Note: the PDK is modified. The flow below ran on IHP SG13G2 with a modified .lib file, in which the cells' delays, pin capacitances and power were randomly rescaled. The results are therefore not those of the original IHP SG13G2. The other PDK files (.lef, .gds, wire RC) are unchanged.

`src/rtl/key_pkg.sv`:
```
// Shared types and width helpers for the key matrix scanner.
package key_pkg;

    typedef enum logic [1:0] {
        EV_NONE,
        EV_PRESS,
        EV_RELEASE
    } key_ev_t;

    // Bits needed to index n items; never less than one bit.
    function automatic int unsigned code_width(input int unsigned n);
        return (n > 1) ? $clog2(n) : 1;
    endfunction

endpackage

```
`src/rtl/key_frame_debounce.sv`:
```
// Accepts a scan frame once it has matched the previous raw frame often enough.
module key_frame_debounce
    import key_pkg::*;
#(
    parameter int unsigned N        = 16,
    parameter int unsigned DEBOUNCE = 4
) (
    input  logic         clk,
    input  logic         rst,
    input  logic [N-1:0] frame_i,
    input  logic         frame_done_i,
    output logic [N-1:0] frame_acc_c_o,
    output logic         accept_c_o
);

    localparam int unsigned SW = code_width(DEBOUNCE + 1);

    logic [N-1:0]  raw_q, raw_d;
    logic [SW-1:0] stable_q, stable_d;

    // Stable count saturates so a held frame keeps being re-accepted every frame.
    always_comb begin
        raw_d    = raw_q;
        stable_d = stable_q;
        if (frame_done_i) begin
            raw_d = frame_i;
            if (frame_i == raw_q) begin
                stable_d = (stable_q == SW'(DEBOUNCE)) ? stable_q : stable_q + SW'(1);
            end else begin
                stable_d = '0;
            end
        end
    end

    assign accept_c_o    = frame_done_i && (stable_d == SW'(DEBOUNCE));
    assign frame_acc_c_o = frame_i;

    always_ff @(posedge clk) begin
        if (rst) begin
            raw_q    <= '0;
            stable_q <= '0;
        end else begin
            raw_q    <= raw_d;
            stable_q <= stable_d;
        end
    end

endmodule

```
`src/rtl/key_matrix_scan.sv`:
```
// Row-scanned key matrix reader: synchronises columns, debounces whole frames,
// and reports single-key press/release events.
module key_matrix_scan
    import key_pkg::*;
#(
    parameter int unsigned ROWS     = 4,
    parameter int unsigned COLS     = 4,
    parameter int unsigned SCAN_DIV = 1000,
    parameter int unsigned DEBOUNCE = 4
) (
    input  logic                                clk,
    input  logic                                rst,
    output logic [ROWS-1:0]                     row,
    input  logic [COLS-1:0]                     col,
    output logic [code_width(ROWS*COLS)-1:0]    key_code,
    output logic                                key_valid,
    output logic                                key_down,
    output logic                                key_release
);

    localparam int unsigned N  = ROWS * COLS;
    localparam int unsigned KW = code_width(N);
    localparam int unsigned CW = code_width(SCAN_DIV);
    localparam int unsigned IW = code_width(ROWS);

    logic [COLS-1:0] sync1_q, sync2_q;
    logic [CW-1:0]   slot_q, slot_d;
    logic [IW-1:0]   idx_q, idx_d;
    logic [ROWS-1:0] row_q, row_d;
    logic [N-1:0]    frame_q, frame_d;
    logic            tick_c, frame_done_c;

    logic [N-1:0]    frame_acc_c;
    logic            accept_c;

    logic [KW-1:0]   key_code_q, key_code_d;
    logic            key_valid_q, key_valid_d;
    logic            key_down_q, key_down_d;
    logic            key_release_q, key_release_d;

    logic [1:0]      ones_c;
    logic [KW-1:0]   code_c;
    key_ev_t         ev_c;

    assign tick_c       = (slot_q == CW'(SCAN_DIV - 1));
    assign frame_done_c = tick_c && (idx_q == IW'(ROWS - 1));

    // Slot timing, row rotation and capture of the active row's columns.
    always_comb begin
        slot_d  = tick_c ? '0 : slot_q + CW'(1);
        idx_d   = idx_q;
        row_d   = row_q;
        frame_d = frame_q;
        if (tick_c) begin
            idx_d    = (idx_q == IW'(ROWS - 1)) ? '0 : idx_q + IW'(1);
            row_d[0] = row_q[ROWS-1];
            for (int r = 1; r < ROWS; r++) begin
                row_d[r] = row_q[r-1];
            end
            for (int r = 0; r < ROWS; r++) begin
                if (idx_q == IW'(r)) begin
                    frame_d[r*COLS +: COLS] = ~sync2_q;
                end
            end
        end
    end

    key_frame_debounce #(
        .N        (N),
        .DEBOUNCE (DEBOUNCE)
    ) u_debounce (
        .clk           (clk),
        .rst           (rst),
        .frame_i       (frame_d),
        .frame_done_i  (frame_done_c),
        .frame_acc_c_o (frame_acc_c),
        .accept_c_o    (accept_c)
    );

    // Saturating 0/1/many popcount and OR-based one-hot encode of the accepted frame.
    always_comb begin
        ones_c = 2'd0;
        code_c = '0;
        for (int i = 0; i < N; i++) begin
            if (frame_acc_c[i]) begin
                ones_c = (ones_c == 2'd2) ? 2'd2 : ones_c + 2'd1;
                code_c = code_c | KW'(i);
            end
        end
    end

    always_comb begin
        ev_c = EV_NONE;
        if (accept_c) begin
            if (ones_c == 2'd1 && (!key_down_q || code_c != key_code_q)) begin
                ev_c = EV_PRESS;
            end else if (ones_c == 2'd0 && key_down_q) begin
                ev_c = EV_RELEASE;
            end
        end
    end

    always_comb begin
        key_code_d    = key_code_q;
        key_down_d    = key_down_q;
        key_valid_d   = 1'b0;
        key_release_d = 1'b0;
        case (ev_c)
            EV_PRESS: begin
                key_code_d  = code_c;
                key_down_d  = 1'b1;
                key_valid_d = 1'b1;
            end
            EV_RELEASE: begin
                key_down_d    = 1'b0;
                key_release_d = 1'b1;
            end
            default: ;
        endcase
    end

    always_ff @(posedge clk) begin
        if (rst) begin
            sync1_q       <= '1;
            sync2_q       <= '1;
            slot_q        <= '0;
            idx_q         <= '0;
            row_q         <= ~ROWS'(1);
            frame_q       <= '0;
            key_code_q    <= '0;
            key_valid_q   <= 1'b0;
            key_down_q    <= 1'b0;
            key_release_q <= 1'b0;
        end else begin
            sync1_q       <= col;
            sync2_q       <= sync1_q;
            slot_q        <= slot_d;
            idx_q         <= idx_d;
            row_q         <= row_d;
            frame_q       <= frame_d;
            key_code_q    <= key_code_d;
            key_valid_q   <= key_valid_d;
            key_down_q    <= key_down_d;
            key_release_q <= key_release_d;
        end
    end

    assign row         = row_q;
    assign key_code    = key_code_q;
    assign key_valid   = key_valid_q;
    assign key_down    = key_down_q;
    assign key_release = key_release_q;

endmodule

```
`config.mk`:
```
export PLATFORM = ihp-sg13g2
export DESIGN_NAME = key_matrix_scan
export DESIGN_NICKNAME = d
export VERILOG_FILES = /design/src/rtl/key_pkg.sv /design/src/rtl/key_frame_debounce.sv /design/src/rtl/key_matrix_scan.sv
export SDC_FILE = /design/constraint.sdc
export NUM_CORES = 1
export LEC_CHECK = 0
export ABC_AREA = 1
export BUFFER_PORTS_ARGS = -buffer_cell sg13g2_buf_2
export CORE_UTILIZATION = 56
export CTS_BUF_LIST = sg13g2_buf_8
export DETAILED_ROUTE_END_ITERATION = 6
export LIB_FILES = /design/modified/sg13g2_stdcell_typ_1p20V_25C.lib
export PLACE_DENSITY = 0.77
export REMOVE_ABC_BUFFERS = 1
export SETUP_SLACK_MARGIN = 0.4
export SYNTH_ARGS = -nofsm -noshare
export SYNTH_HDL_FRONTEND = slang
export SYNTH_HIERARCHICAL = 1
export SYNTH_SLANG_ARGS = --single-unit
```
`constraint.sdc`:
```
create_clock -name clk -period 2.43 [get_ports clk]
set_clock_uncertainty 0.15 [all_clocks]
set_input_delay 0.486 -clock clk [delete_from_list [all_inputs] [get_ports clk]]
set_output_delay 0.486 -clock clk [all_outputs]
set_load 0.03 [all_outputs]
```
`ihp-sg13g2_excerpts/config.mk`:
```
# Excerpt of ihp-sg13g2/config.mk
# A value set with ?= is a default, which the design's own settings replace.
export DONT_USE_CELLS += \
sg13g2_lgcp_1 \
sg13g2_sighold \
sg13g2_slgcp_1 \
sg13g2_dfrbp_2
export IO_PLACER_V ?= Metal2
export IO_PLACER_H ?= Metal3
export CORE_MARGIN ?= 17.5
export PLACE_DENSITY ?= 0.65
export MIN_ROUTING_LAYER    ?= Metal2
export MAX_ROUTING_LAYER    ?= Metal5
```
`ihp-sg13g2_excerpts/tech.lef`:
```
# Excerpt of ihp-sg13g2/lef/sg13g2_tech.lef
LAYER Metal1
  TYPE ROUTING ;
  DIRECTION HORIZONTAL ;
  PITCH 0.42 ;
  WIDTH 0.16 ;
END Metal1
LAYER Metal2
  TYPE ROUTING ;
  DIRECTION VERTICAL ;
  PITCH 0.48 ;
  WIDTH 0.20 ;
END Metal2
LAYER Metal3
  TYPE ROUTING ;
  DIRECTION HORIZONTAL ;
  PITCH 0.42 ;
  WIDTH 0.20 ;
END Metal3
LAYER Metal4
  TYPE ROUTING ;
  DIRECTION VERTICAL ;
  PITCH 0.48 ;
  WIDTH 0.20 ;
END Metal4
LAYER Metal5
  TYPE ROUTING ;
  DIRECTION HORIZONTAL ;
  PITCH 0.42 ;
  WIDTH 0.20 ;
END Metal5
# Excerpt of ihp-sg13g2/lef/sg13g2_stdcell.lef
SITE CoreSite
  CLASS CORE ;
  SIZE 0.48 BY 3.78 ;
END CoreSite
```
`ihp-sg13g2_excerpts/setRC.tcl`:
```
# Excerpt of ihp-sg13g2/setRC.tcl
# Resistance in kohm and capacitance in pF, per um of wire. Final timing uses extracted values instead.
set_layer_rc -layer Metal2 -resistance 2.53519E-03 -capacitance 1.69121E-04
set_layer_rc -layer Metal3 -resistance 1.54329E-03 -capacitance 1.82832E-04
set_layer_rc -layer Metal4 -resistance 6.31424E-04 -capacitance 1.66454E-04
set_layer_rc -layer Metal5 -resistance 6.84051E-04 -capacitance 8.57431E-05
set_wire_rc -signal -resistance 2.07259E-03 -capacitance 1.73072E-04
set_wire_rc -clock -resistance 2.48603E-03 -capacitance 1.44812E-04
```
`ihp-sg13g2_excerpts/modified/cells.lib`:
```
/* modified .lib: these are not the original PDK's values */
/* An excerpt, not the whole library; the values are the modified ones that the flow read. It holds,
   for a selection of cell families, the type with the most instances after synthesis. It also
   covers part of the worst setup path after layout. Delay tables are given for some arcs of that
   path, cut to the rows and columns near its slews and loads. Of an arc's conditions, only those
   that set its delay on the path are kept. Further tables are examples, with their first few index
   points only. Everything else is left out. */
/* /design/modified/sg13g2_stdcell_typ_1p20V_25C.lib (modified) */
library (sg13g2_stdcell_typ_1p20V_25C) {
  delay_model : table_lookup;
  capacitive_load_unit (1,pf);
  leakage_power_unit : "1pW";
  time_unit : "1ns";
  voltage_unit : "1V";
  nom_voltage : 1.2;
  power_lut_template (POWER_7x7ds1) {
    variable_1 : input_transition_time;
    variable_2 : total_output_net_capacitance;
  }
  lu_table_template (TIMING_DELAY_7x7ds1) {
    variable_1 : input_net_transition;
    variable_2 : total_output_net_capacitance;
  }
  power_lut_template (passive_POWER_7x1ds1) {
    variable_1 : input_transition_time;
  }
  cell (sg13g2_a21oi_1) {
    area : 9.072;
    cell_leakage_power : 66.3967;
    pin (Y) {
      direction : "output";
      function : "!((A1*A2)+B1)";
      timing () {
        related_pin : "A1";
        timing_sense : negative_unate;
        timing_type : combinational;
        cell_rise (TIMING_DELAY_7x7ds1) {
          index_1 ("0.0186, 0.0966");
          index_2 ("0.001, 0.0234");
          values ( \
            "0.0483175, 0.184064", \
            "0.0748272, 0.217497" \
          );
        }
      }
    }
    pin (A1) {
      direction : "input";
      capacitance : 0.00412907;
    }
    pin (A2) {
      direction : "input";
      capacitance : 0.0041778;
    }
    pin (B1) {
      direction : "input";
      capacitance : 0.00394326;
    }
  }
  cell (sg13g2_and3_1) {
    area : 12.7008;
    cell_leakage_power : 63.0647;
    pin (X) {
      direction : "output";
      function : "(A*B*C)";
      timing () {
        related_pin : "A";
        timing_sense : positive_unate;
        timing_type : combinational;
        cell_rise (TIMING_DELAY_7x7ds1) {
          index_1 ("0.0186, 0.0966");
          index_2 ("0.001, 0.0234");
          values ( \
            "0.0970924, 0.178749", \
            "0.131436, 0.213643" \
          );
        }
      }
    }
    pin (A) {
      direction : "input";
      capacitance : 0.00261179;
    }
    pin (B) {
      direction : "input";
      capacitance : 0.00258984;
    }
    pin (C) {
      direction : "input";
      capacitance : 0.00259815;
    }
  }
  cell (sg13g2_buf_1) {
    area : 7.2576;
    cell_leakage_power : 87.1504;
    pin (X) {
      direction : "output";
      function : "A";
      timing () {
        related_pin : "A";
        timing_sense : positive_unate;
        timing_type : combinational;
        cell_fall (TIMING_DELAY_7x7ds1) {
          index_1 ("0.0186, 0.0966");
          index_2 ("0.001, 0.0234, 0.039");
          values ( \
            "0.032146, 0.0658135, 0.0870921", \
            "0.0521436, 0.086703, 0.108022" \
          );
        }
      }
    }
    pin (A) {
      direction : "input";
      capacitance : 0.00316875;
    }
  }
  cell (sg13g2_buf_4) {
    area : 14.5152;
    pin (X) {
      direction : "output";
      function : "A";
      timing () {
        related_pin : "A";
        timing_sense : positive_unate;
        timing_type : combinational;
        cell_fall (TIMING_DELAY_7x7ds1) {
          index_1 ("0.0186, 0.0966, 0.174");
          index_2 ("0.001, 0.0936");
          values ( \
            "0.0380912, 0.0772541", \
            "0.0609055, 0.100684", \
            "0.0759602, 0.117011" \
          );
        }
      }
    }
    pin (A) {
      direction : "input";
      capacitance : 0.00518301;
    }
  }
  cell (sg13g2_dfrbpq_1) {
    area : 48.9888;
    cell_leakage_power : 214.417;
    pin (Q) {
      direction : "output";
      function : "IQ";
    }
    pin (CLK) {
      direction : "input";
      capacitance : 0.00299125;
      internal_power () {
        rise_power (passive_POWER_7x1ds1) {
          index_1 ("0.0186, 0.0966, 0.174");
          values ( \
            "0.0150236, 0.0144983, 0.0145342" \
          );
        }
      }
    }
    pin (D) {
      direction : "input";
      capacitance : 0.00153319;
    }
    pin (RESET_B) {
      direction : "input";
      capacitance : 0.00549359;
    }
    ff (IQ,IQN) {
      clear : "RESET_B'";
      clocked_on : "CLK";
      next_state : "D";
    }
  }
  cell (sg13g2_dfrbpq_2) {
    area : 50.8032;
    pin (Q) {
      direction : "output";
      function : "IQ";
      timing () {
        related_pin : "CLK";
        timing_sense : non_unate;
        timing_type : rising_edge;
        cell_rise (TIMING_DELAY_7x7ds1) {
          index_1 ("0.0186, 0.0966");
          index_2 ("0.001, 0.0468");
          values ( \
            "0.174178, 0.248815", \
            "0.213229, 0.287856" \
          );
        }
      }
    }
    pin (CLK) {
      direction : "input";
      capacitance : 0.00300138;
    }
    pin (D) {
      direction : "input";
      capacitance : 0.00153714;
    }
    pin (RESET_B) {
      direction : "input";
      capacitance : 0.00554118;
    }
    ff (IQ,IQN) {
      clear : "RESET_B'";
      clocked_on : "CLK";
      next_state : "D";
    }
  }
  cell (sg13g2_inv_1) {
    area : 5.4432;
    cell_leakage_power : 31.5016;
    pin (Y) {
      direction : "output";
      function : "!(A)";
      internal_power () {
        related_pin : "A";
        rise_power (POWER_7x7ds1) {
          index_1 ("0.0186, 0.0966");
          index_2 ("0.001, 0.0234, 0.039");
          values ( \
            "0.0015791, 0.00203063, 0.00202442", \
            "0.00157864, 0.00177928, 0.00185901" \
          );
        }
      }
    }
    pin (A) {
      direction : "input";
      capacitance : 0.00378503;
    }
  }
  cell (sg13g2_inv_4) {
    area : 10.8864;
    pin (Y) {
      direction : "output";
      function : "!(A)";
      timing () {
        related_pin : "A";
        timing_sense : negative_unate;
        timing_type : combinational;
        cell_rise (TIMING_DELAY_7x7ds1) {
          index_1 ("0.0186, 0.0966, 0.174");
          index_2 ("0.001, 0.0936");
          values ( \
            "0.0105273, 0.053178", \
            "0.0195716, 0.0798991", \
            "0.0239217, 0.101014" \
          );
        }
      }
    }
    pin (A) {
      direction : "input";
      capacitance : 0.0148119;
    }
  }
  cell (sg13g2_nand2_1) {
    area : 7.2576;
    cell_leakage_power : 35.7481;
    pin (Y) {
      direction : "output";
      function : "!(A*B)";
      internal_power () {
        related_pin : "B";
        rise_power (POWER_7x7ds1) {
          index_1 ("0.0186, 0.0966, 0.174");
          index_2 ("0.001, 0.0234, 0.039");
          values ( \
            "0.00303068, 0.0032599, 0.00322156", \
            "0.00279366, 0.0030484, 0.00305648", \
            "0.00297441, 0.00295259, 0.00301025" \
          );
        }
      }
    }
    pin (A) {
      direction : "input";
      capacitance : 0.00383829;
    }
    pin (B) {
      direction : "input";
      capacitance : 0.0039609;
    }
  }
  cell (sg13g2_nand3_1) {
    area : 9.072;
    pin (Y) {
      direction : "output";
      function : "!(A*B*C)";
      timing () {
        related_pin : "A";
        timing_sense : negative_unate;
        timing_type : combinational;
        cell_fall (TIMING_DELAY_7x7ds1) {
          index_1 ("0.0186, 0.0966");
          index_2 ("0.001, 0.0234, 0.039");
          values ( \
            "0.0316293, 0.129775, 0.19678", \
            "0.0499828, 0.156298, 0.223685" \
          );
        }
      }
    }
    pin (A) {
      direction : "input";
      capacitance : 0.00383009;
    }
    pin (B) {
      direction : "input";
      capacitance : 0.00400262;
    }
    pin (C) {
      direction : "input";
      capacitance : 0.0039623;
    }
  }
  cell (sg13g2_nor2_1) {
    area : 7.2576;
    cell_leakage_power : 33.9986;
    pin (Y) {
      direction : "output";
      function : "!(A+B)";
    }
    pin (A) {
      direction : "input";
      capacitance : 0.00319271;
    }
    pin (B) {
      direction : "input";
      capacitance : 0.00306501;
    }
  }
  cell (sg13g2_nor2_2) {
    area : 10.8864;
    pin (Y) {
      direction : "output";
      function : "!(A+B)";
      timing () {
        related_pin : "B";
        timing_sense : negative_unate;
        timing_type : combinational;
        cell_rise (TIMING_DELAY_7x7ds1) {
          index_1 ("0.0186, 0.0966, 0.174");
          index_2 ("0.001, 0.0234");
          values ( \
            "0.028576, 0.0913718", \
            "0.0474581, 0.122583", \
            "0.0571743, 0.148684" \
          );
        }
      }
    }
    pin (A) {
      direction : "input";
      capacitance : 0.00609349;
    }
    pin (B) {
      direction : "input";
      capacitance : 0.00588454;
    }
  }
  cell (sg13g2_o21ai_1) {
    area : 9.072;
    cell_leakage_power : 68.3856;
    pin (Y) {
      direction : "output";
      function : "!((A1+A2)*B1)";
      timing () {
        related_pin : "B1";
        timing_sense : negative_unate;
        timing_type : combinational;
        when : "(!A1 * A2)";
        cell_fall (TIMING_DELAY_7x7ds1) {
          index_1 ("0.0186, 0.0966");
          index_2 ("0.001, 0.0234");
          values ( \
            "0.0250367, 0.102845", \
            "0.0420813, 0.135222" \
          );
        }
      }
    }
    pin (A1) {
      direction : "input";
      capacitance : 0.00448416;
    }
    pin (A2) {
      direction : "input";
      capacitance : 0.004443;
    }
    pin (B1) {
      direction : "input";
      capacitance : 0.00426881;
    }
  }
  cell (sg13g2_or3_1) {
    area : 12.7008;
    cell_leakage_power : 97.5384;
    pin (X) {
      direction : "output";
      function : "(A+B+C)";
      timing () {
        related_pin : "A";
        timing_sense : positive_unate;
        timing_type : combinational;
        cell_rise (TIMING_DELAY_7x7ds1) {
          index_1 ("0.0186, 0.0966");
          index_2 ("0.001, 0.0234");
          values ( \
            "0.0593919, 0.121621", \
            "0.0970066, 0.159599" \
          );
        }
      }
    }
    pin (A) {
      direction : "input";
      capacitance : 0.0025164;
    }
    pin (B) {
      direction : "input";
      capacitance : 0.0024518;
    }
    pin (C) {
      direction : "input";
      capacitance : 0.00233099;
    }
  }
  cell (sg13g2_tiehi) {
    area : 7.2576;
    cell_leakage_power : 29.033;
    pin (L_HI) {
      direction : "output";
      function : "1";
    }
  }
  cell (sg13g2_xnor2_1) {
    area : 14.5152;
    cell_leakage_power : 83.7498;
    pin (Y) {
      direction : "output";
      function : "!(A^B)";
      timing () {
        related_pin : "A";
        timing_sense : non_unate;
        timing_type : combinational;
        cell_rise (TIMING_DELAY_7x7ds1) {
          index_1 ("0.0186, 0.0966");
          index_2 ("0.001, 0.0234");
          values ( \
            "0.0391652, 0.134219", \
            "0.0589952, 0.15738" \
          );
        }
      }
    }
    pin (A) {
      direction : "input";
      capacitance : 0.00685858;
    }
    pin (B) {
      direction : "input";
      capacitance : 0.00620774;
    }
  }
}
```
# results with the modified .lib
# Use of the excerpt's cells after synthesis
[synth_cell_usage]
columns = ["cell_type", "n", "total_area_um2"]
rows = [
  ["inv_1", 92, 500.8],
  ["nand2_1", 84, 609.6],
  ["dfrbpq_1", 66, 3233.3],
  ["o21ai_1", 41, 372.0],
  ["nand3_1", 31, 281.2],
  ["buf_1", 26, 188.7],
  ["a21oi_1", 23, 208.7],
  ["xnor2_1", 19, 275.8],
  ["nor2_1", 18, 130.6],
  ["nor2_2", 11, 119.8],
  ["tiehi", 2, 14.5],
  ["and3_1", 1, 12.7],
  ["or3_1", 1, 12.7],
  ["types not in the excerpt (11)", 59, 593.3],
  ["total", 474, 6553.6],
]

# Slew, load and delay along the final worst setup path
# Loads are pin plus wire capacitance. Wire resistance can move a delay away from a plain table lookup.
[layout_launch]
kind = "register to register"
launch_clock_arrival_ns = 0.1436
[layout_path_arcs]
columns = ["cell_type", "arc", "edges", "input_wire_delay_ns", "in_slew_ns", "load_pF", "cell_delay_ns", "t_out_ns"]
rows = [
  ["dfrbpq_2", "CLK -> Q", "rise -> rise", 0.0000, 0.0162, 0.0159, 0.1972, 0.3408],
  ["nand2_2", "B -> Y", "rise -> fall", 0.0002, 0.0470, 0.0176, 0.0576, 0.3985],
  ["nor2_2", "B -> Y", "fall -> rise", 0.0002, 0.0472, 0.0133, 0.0725, 0.4712],
  ["inv_2", "A -> Y", "rise -> fall", 0.0001, 0.0680, 0.0148, 0.0314, 0.5027],
  ["nor2_2", "B -> Y", "fall -> rise", 0.0001, 0.0228, 0.0133, 0.0643, 0.5671],
  ["nand2_2", "B -> Y", "rise -> fall", 0.0001, 0.0689, 0.0207, 0.0685, 0.6357],
  ["inv_4", "A -> Y", "fall -> rise", 0.0002, 0.0600, 0.0195, 0.0257, 0.6616],
  ["nand3_1", "B -> Y", "rise -> fall", 0.0001, 0.0210, 0.0076, 0.0677, 0.7294],
  ["buf_4", "A -> X", "fall -> fall", 0.0001, 0.0647, 0.0329, 0.0651, 0.7946],
  ["buf_1", "A -> X", "fall -> fall", 0.0002, 0.0242, 0.0068, 0.0423, 0.8370],
  ["nand2_1", "A -> Y", "fall -> rise", 0.0001, 0.0185, 0.0058, 0.0262, 0.8632],
  ["o21ai_1", "B1 -> Y", "rise -> fall", 0.0000, 0.0271, 0.0074, 0.0497, 0.9130],
  ["(+12 left out)", "n/a", "n/a", "n/a", "n/a", "n/a", "n/a", "n/a"],
  ["inv_1", "A -> Y", "rise -> fall", 0.0000, 0.0297, 0.0146, 0.0356, 1.5630],
  ["buf_1", "A -> X", "fall -> fall", 0.0001, 0.0326, 0.0066, 0.0442, 1.6073],
  ["nand2_1", "A -> Y", "fall -> rise", 0.0001, 0.0183, 0.0052, 0.0248, 1.6323],
  ["nand2_1", "A -> Y", "rise -> fall", 0.0000, 0.0314, 0.0085, 0.0478, 1.6801],
  ["nand2_1", "B -> Y", "fall -> rise", 0.0001, 0.0447, 0.0086, 0.0422, 1.7224],
  ["nand3_1", "A -> Y", "rise -> fall", 0.0001, 0.0365, 0.0077, 0.0658, 1.7884],
  ["nand2_2", "B -> Y", "fall -> rise", 0.0000, 0.0658, 0.0098, 0.0389, 1.8273],
  ["nand2_2", "A -> Y", "rise -> fall", 0.0001, 0.0294, 0.0254, 0.0616, 1.8890],
  ["buf_2", "A -> X", "fall -> fall", 0.0002, 0.0615, 0.0088, 0.0558, 1.9450],
  ["nand3_1", "A -> Y", "fall -> rise", 0.0001, 0.0168, 0.0061, 0.0284, 1.9736],
  ["nand2_1", "A -> Y", "rise -> fall", 0.0001, 0.0352, 0.0087, 0.0494, 2.0231],
  ["nor2_2", "B -> Y", "fall -> rise", 0.0001, 0.0473, 0.0019, 0.0383, 2.0615],
]
[layout_capture]
t_arrival_ns = 2.0615
required_time_ns = 2.2993
setup_slack_ns = 0.2378

# results with the modified .lib
==> results.sh <==
export IMPL_p_comb_share_pct=1.5
export IMPL_yosysTopAreaCell="dfrbpq_1"
export IMPL_place_congestion=0.472
export IMPL_overflow=0
export IMPL_ys_seq_area_share_pct=49.3
export IMPL_cp_slowest_cell="dfrbpq_2"
export IMPL_n_antenna_cell=0
export IMPL_groute_usage_overall_pct=7.97
export IMPL_avgSynthCellArea_um2=13.8
export IMPL_synth_cells=474
export IMPL_reg2reg_depth=35
export IMPL_arrival_ps=2060
export IMPL_p_total_w=0.00310
export IMPL_setup_violations=0
export IMPL_first_pass_iters=4
export IMPL_areaGrowthSynthToFinish_pct=24.1
export IMPL_layout_drive_gt1_share_pct=15.2
export IMPL_ys_seq_elements=66
export IMPL_cts_root_buf="buf_8"
export IMPL_syn_area_um2=6550
export IMPL_drtIter0Drc=252
export IMPL_grt_pass1_vias=3142
export IMPL_vias=3236
export IMPL_pwr_share_seq_pct=64.5
export IMPL_post_route_min_period_ps=2190
export IMPL_post_drt_wl_per_cell_um=17.7
export IMPL_clk_latency_ps=150
export IMPL_fillerInstances=553
export IMPL_die_w_um=143
export IMPL_start_util_pct=57.6
export IMPL_dieArea_um2=20500
export IMPL_hpwl_um=8110
export IMPL_netlist_top_cells_area="dfrbpq_1 49%, nand2_1 9.3%, inv_1 7.6%"
export IMPL_die_h_um=143
export IMPL_peakVddDrop_uv=5460
export IMPL_relSlewSlack_pct=86.4
export IMPL_required_ps=2300
export IMPL_hold_viol_final=0
export IMPL_drc_errors=0
export IMPL_hold_slack_ps=106
export IMPL_rsz0062_at_grt="true"
export IMPL_drv_fanout=1
export IMPL_start_kind="flip-flop"
export IMPL_ctsHoldBuffers=0
export IMPL_pwr_share_clk_pct=34.1
export IMPL_path_clk_slew_ps=20
export IMPL_status="finished with violations"
export IMPL_cp_max_fo=7
export IMPL_hold_depth=1
export IMPL_violations="max-fanout violations"
export IMPL_p_sw_w=0.000401
export IMPL_critical_path_max_stage_delay_ps=200
export IMPL_fp_coreArea_um2=11400
export IMPL_finalSetupTns_ps=0
export IMPL_synth_top_area_share_pct=49.3
export IMPL_wl_um=11300
export IMPL_antenna_found_initial=0
export IMPL_worstSetupPathType="reg2reg"
export IMPL_tap_cells=0
export IMPL_final_common_cell="inv_1"
export IMPL_max_cap_violations=0
export IMPL_multi_input_area_um2=2650
export IMPL_worst_pin_slew_ps=341
export IMPL_cts_tree="done"
export IMPL_numCtsBuffers=17
export IMPL_slew_viol_final=0
export IMPL_pin_count=17
export IMPL_grt_max_degree=17
export IMPL_placed_area_um2=7200
export IMPL_yosys_warnings=4
export IMPL_final_cell_mix="102 x inv_1, 80 x nand2_1, 66 x tiehi"
export IMPL_numPortBuffers=16
export IMPL_h_tree_depth=4
export IMPL_max_freq_mhz=456
export IMPL_yosysUniqueCellTypes=24
export IMPL_p_int_w=0.00270
export IMPL_power_density_nw_per_um2=381
export IMPL_p_sw_share_pct=12.9
export IMPL_vias_per_cell=5.08
export IMPL_grt_pass1_wl_um=18400
export IMPL_cts_sink_count=66
export IMPL_cp_end_kind="flip-flop"
export IMPL_hp_class="reg2reg"
export IMPL_nets=631
export IMPL_finish_instance_area_um2=8140
export IMPL_drtAntennaViolNets=0
export IMPL_seq_area_um2=3240
export IMPL_clockBufferDepth=2
export IMPL_cpMostUsedCell="nand2_2"
export IMPL_rows=28
export IMPL_p_leak_nw=127
export IMPL_post_route_period_util_pct=90.2
-- per-layer routing --
layer   GRT usage, %  wire, µm  up-vias  share of wire, %
Metal1             -         -     1750                 -
Metal2          21.6      6320     1383                56
Metal3          11.4      4370      101                39
Metal4        0.0908       554        2               4.9
Metal5             0        22        -              0.20
-- area by class of cell --
class | count | area share [%]
clock inverter | 14 | 0.937
clock buffer | 17 | 4.93
tie | 66 | 5.89
timing repair buffer | 95 | 9.23
multi-input combinational | 284 | 32.6
sequential | 66 | 39.8
inverter | 95 | 6.56
-- power by group through the flow --
| stage | logic, W | clock network [W] | registers [W] |
|---|---|---|---|
| 2_1_floorplan | 0.0000308 | 0 | 0.00201 |
| 3_3_place_gp | 0.0000419 | 0 | 0.00201 |
| 3_5_place_dp | 0.0000425 | 0 | 0.00201 |
| 4_1_cts | 0.0000430 | 0.00107 | 0.00200 |
| 5_1_grt | 0.0000528 | 0.00112 | 0.00200 |
| 6_report | 0.0000460 | 0.00106 | 0.00200 |
-- synth_stat cells (all sizes together) --
library cell	instances
nand2	98
a21o	2
a21oi	23
nand2b	22
nor2	29
and3	1
dfrbpq	66
xor2	1
nor2b	1
nand3	31
xnor2	19
nor3	4
nor4	3
tiehi	2
inv	95
buf	27
nand4	8
or3	1
o21ai	41
-- sequential cells by signal, indices dropped and copies added, names as in the netlist --
| name | count |
|---|---|
| row | 4 |
| idx_q | 2 |
| u_debounce/raw_q | 16 |
| key_release | 1 |
| frame_q | 16 |
| sync2_q | 4 |
| sync1_q | 4 |
| slot_q | 10 |
| key_valid | 1 |
| key_down | 1 |
| u_debounce/stable_q | 3 |
| key_code | 4 |
-- path summary, 6_finish.rpt --
check | slack, ps | endpoint | start
worst max-delay path | 240 | key_code[0]$_SDFFE_PP0P_ | slot_q[0]$_SDFF_PP0_
worst min-delay path | 110 | sync2_q[2]$_SDFF_PP1_ | sync1_q[2]$_SDFF_PP1_
worst max register to register | 240 | key_code[0]$_SDFFE_PP0P_ | slot_q[0]$_SDFF_PP0_
worst min register to register | 110 | sync2_q[2]$_SDFF_PP1_ | sync1_q[2]$_SDFF_PP1_
-- stage by stage --
step,std cells,util (%),setup slack [ps]
6_report,637,71.5,238
5_1_grt,637,71.5,59.9
4_1_cts,621,70.3,321
3_5_place_dp,559,63.2,-21.7
3_3_place_gp,559,63.2,95.6
2_1_floorplan,511,-,-1250
-- kinds of logic after synthesis --
kind of cell	count (synthesis)	synth area share, %
compound gates	66	9.25
buf+inv	122	11.0
flops	66	49.3
other cells	2	0.221
simple gates	198	25.8
xor+xnor	20	4.43
-- critical path, delay by kind of cell (launching register included) --
kind | cells | cell delay [ps]
flip-flops | 1 | 200
AND/OR/NAND/NOR | 24 | 1220
buffers and inverters | 10 | 450
AO/OA/AOI/OAI | 1 | 50
-- repair_timing --
action / in CTS / in global routing
pin swaps: 21 / 22
endpoints found under the setup margin: 9 / 7
gates cloned: 0 / 0
setup buffers: 31 / 16
gates resized for setup: 23 / 5
No activity file was read; power rests on OpenSTA's default activity.
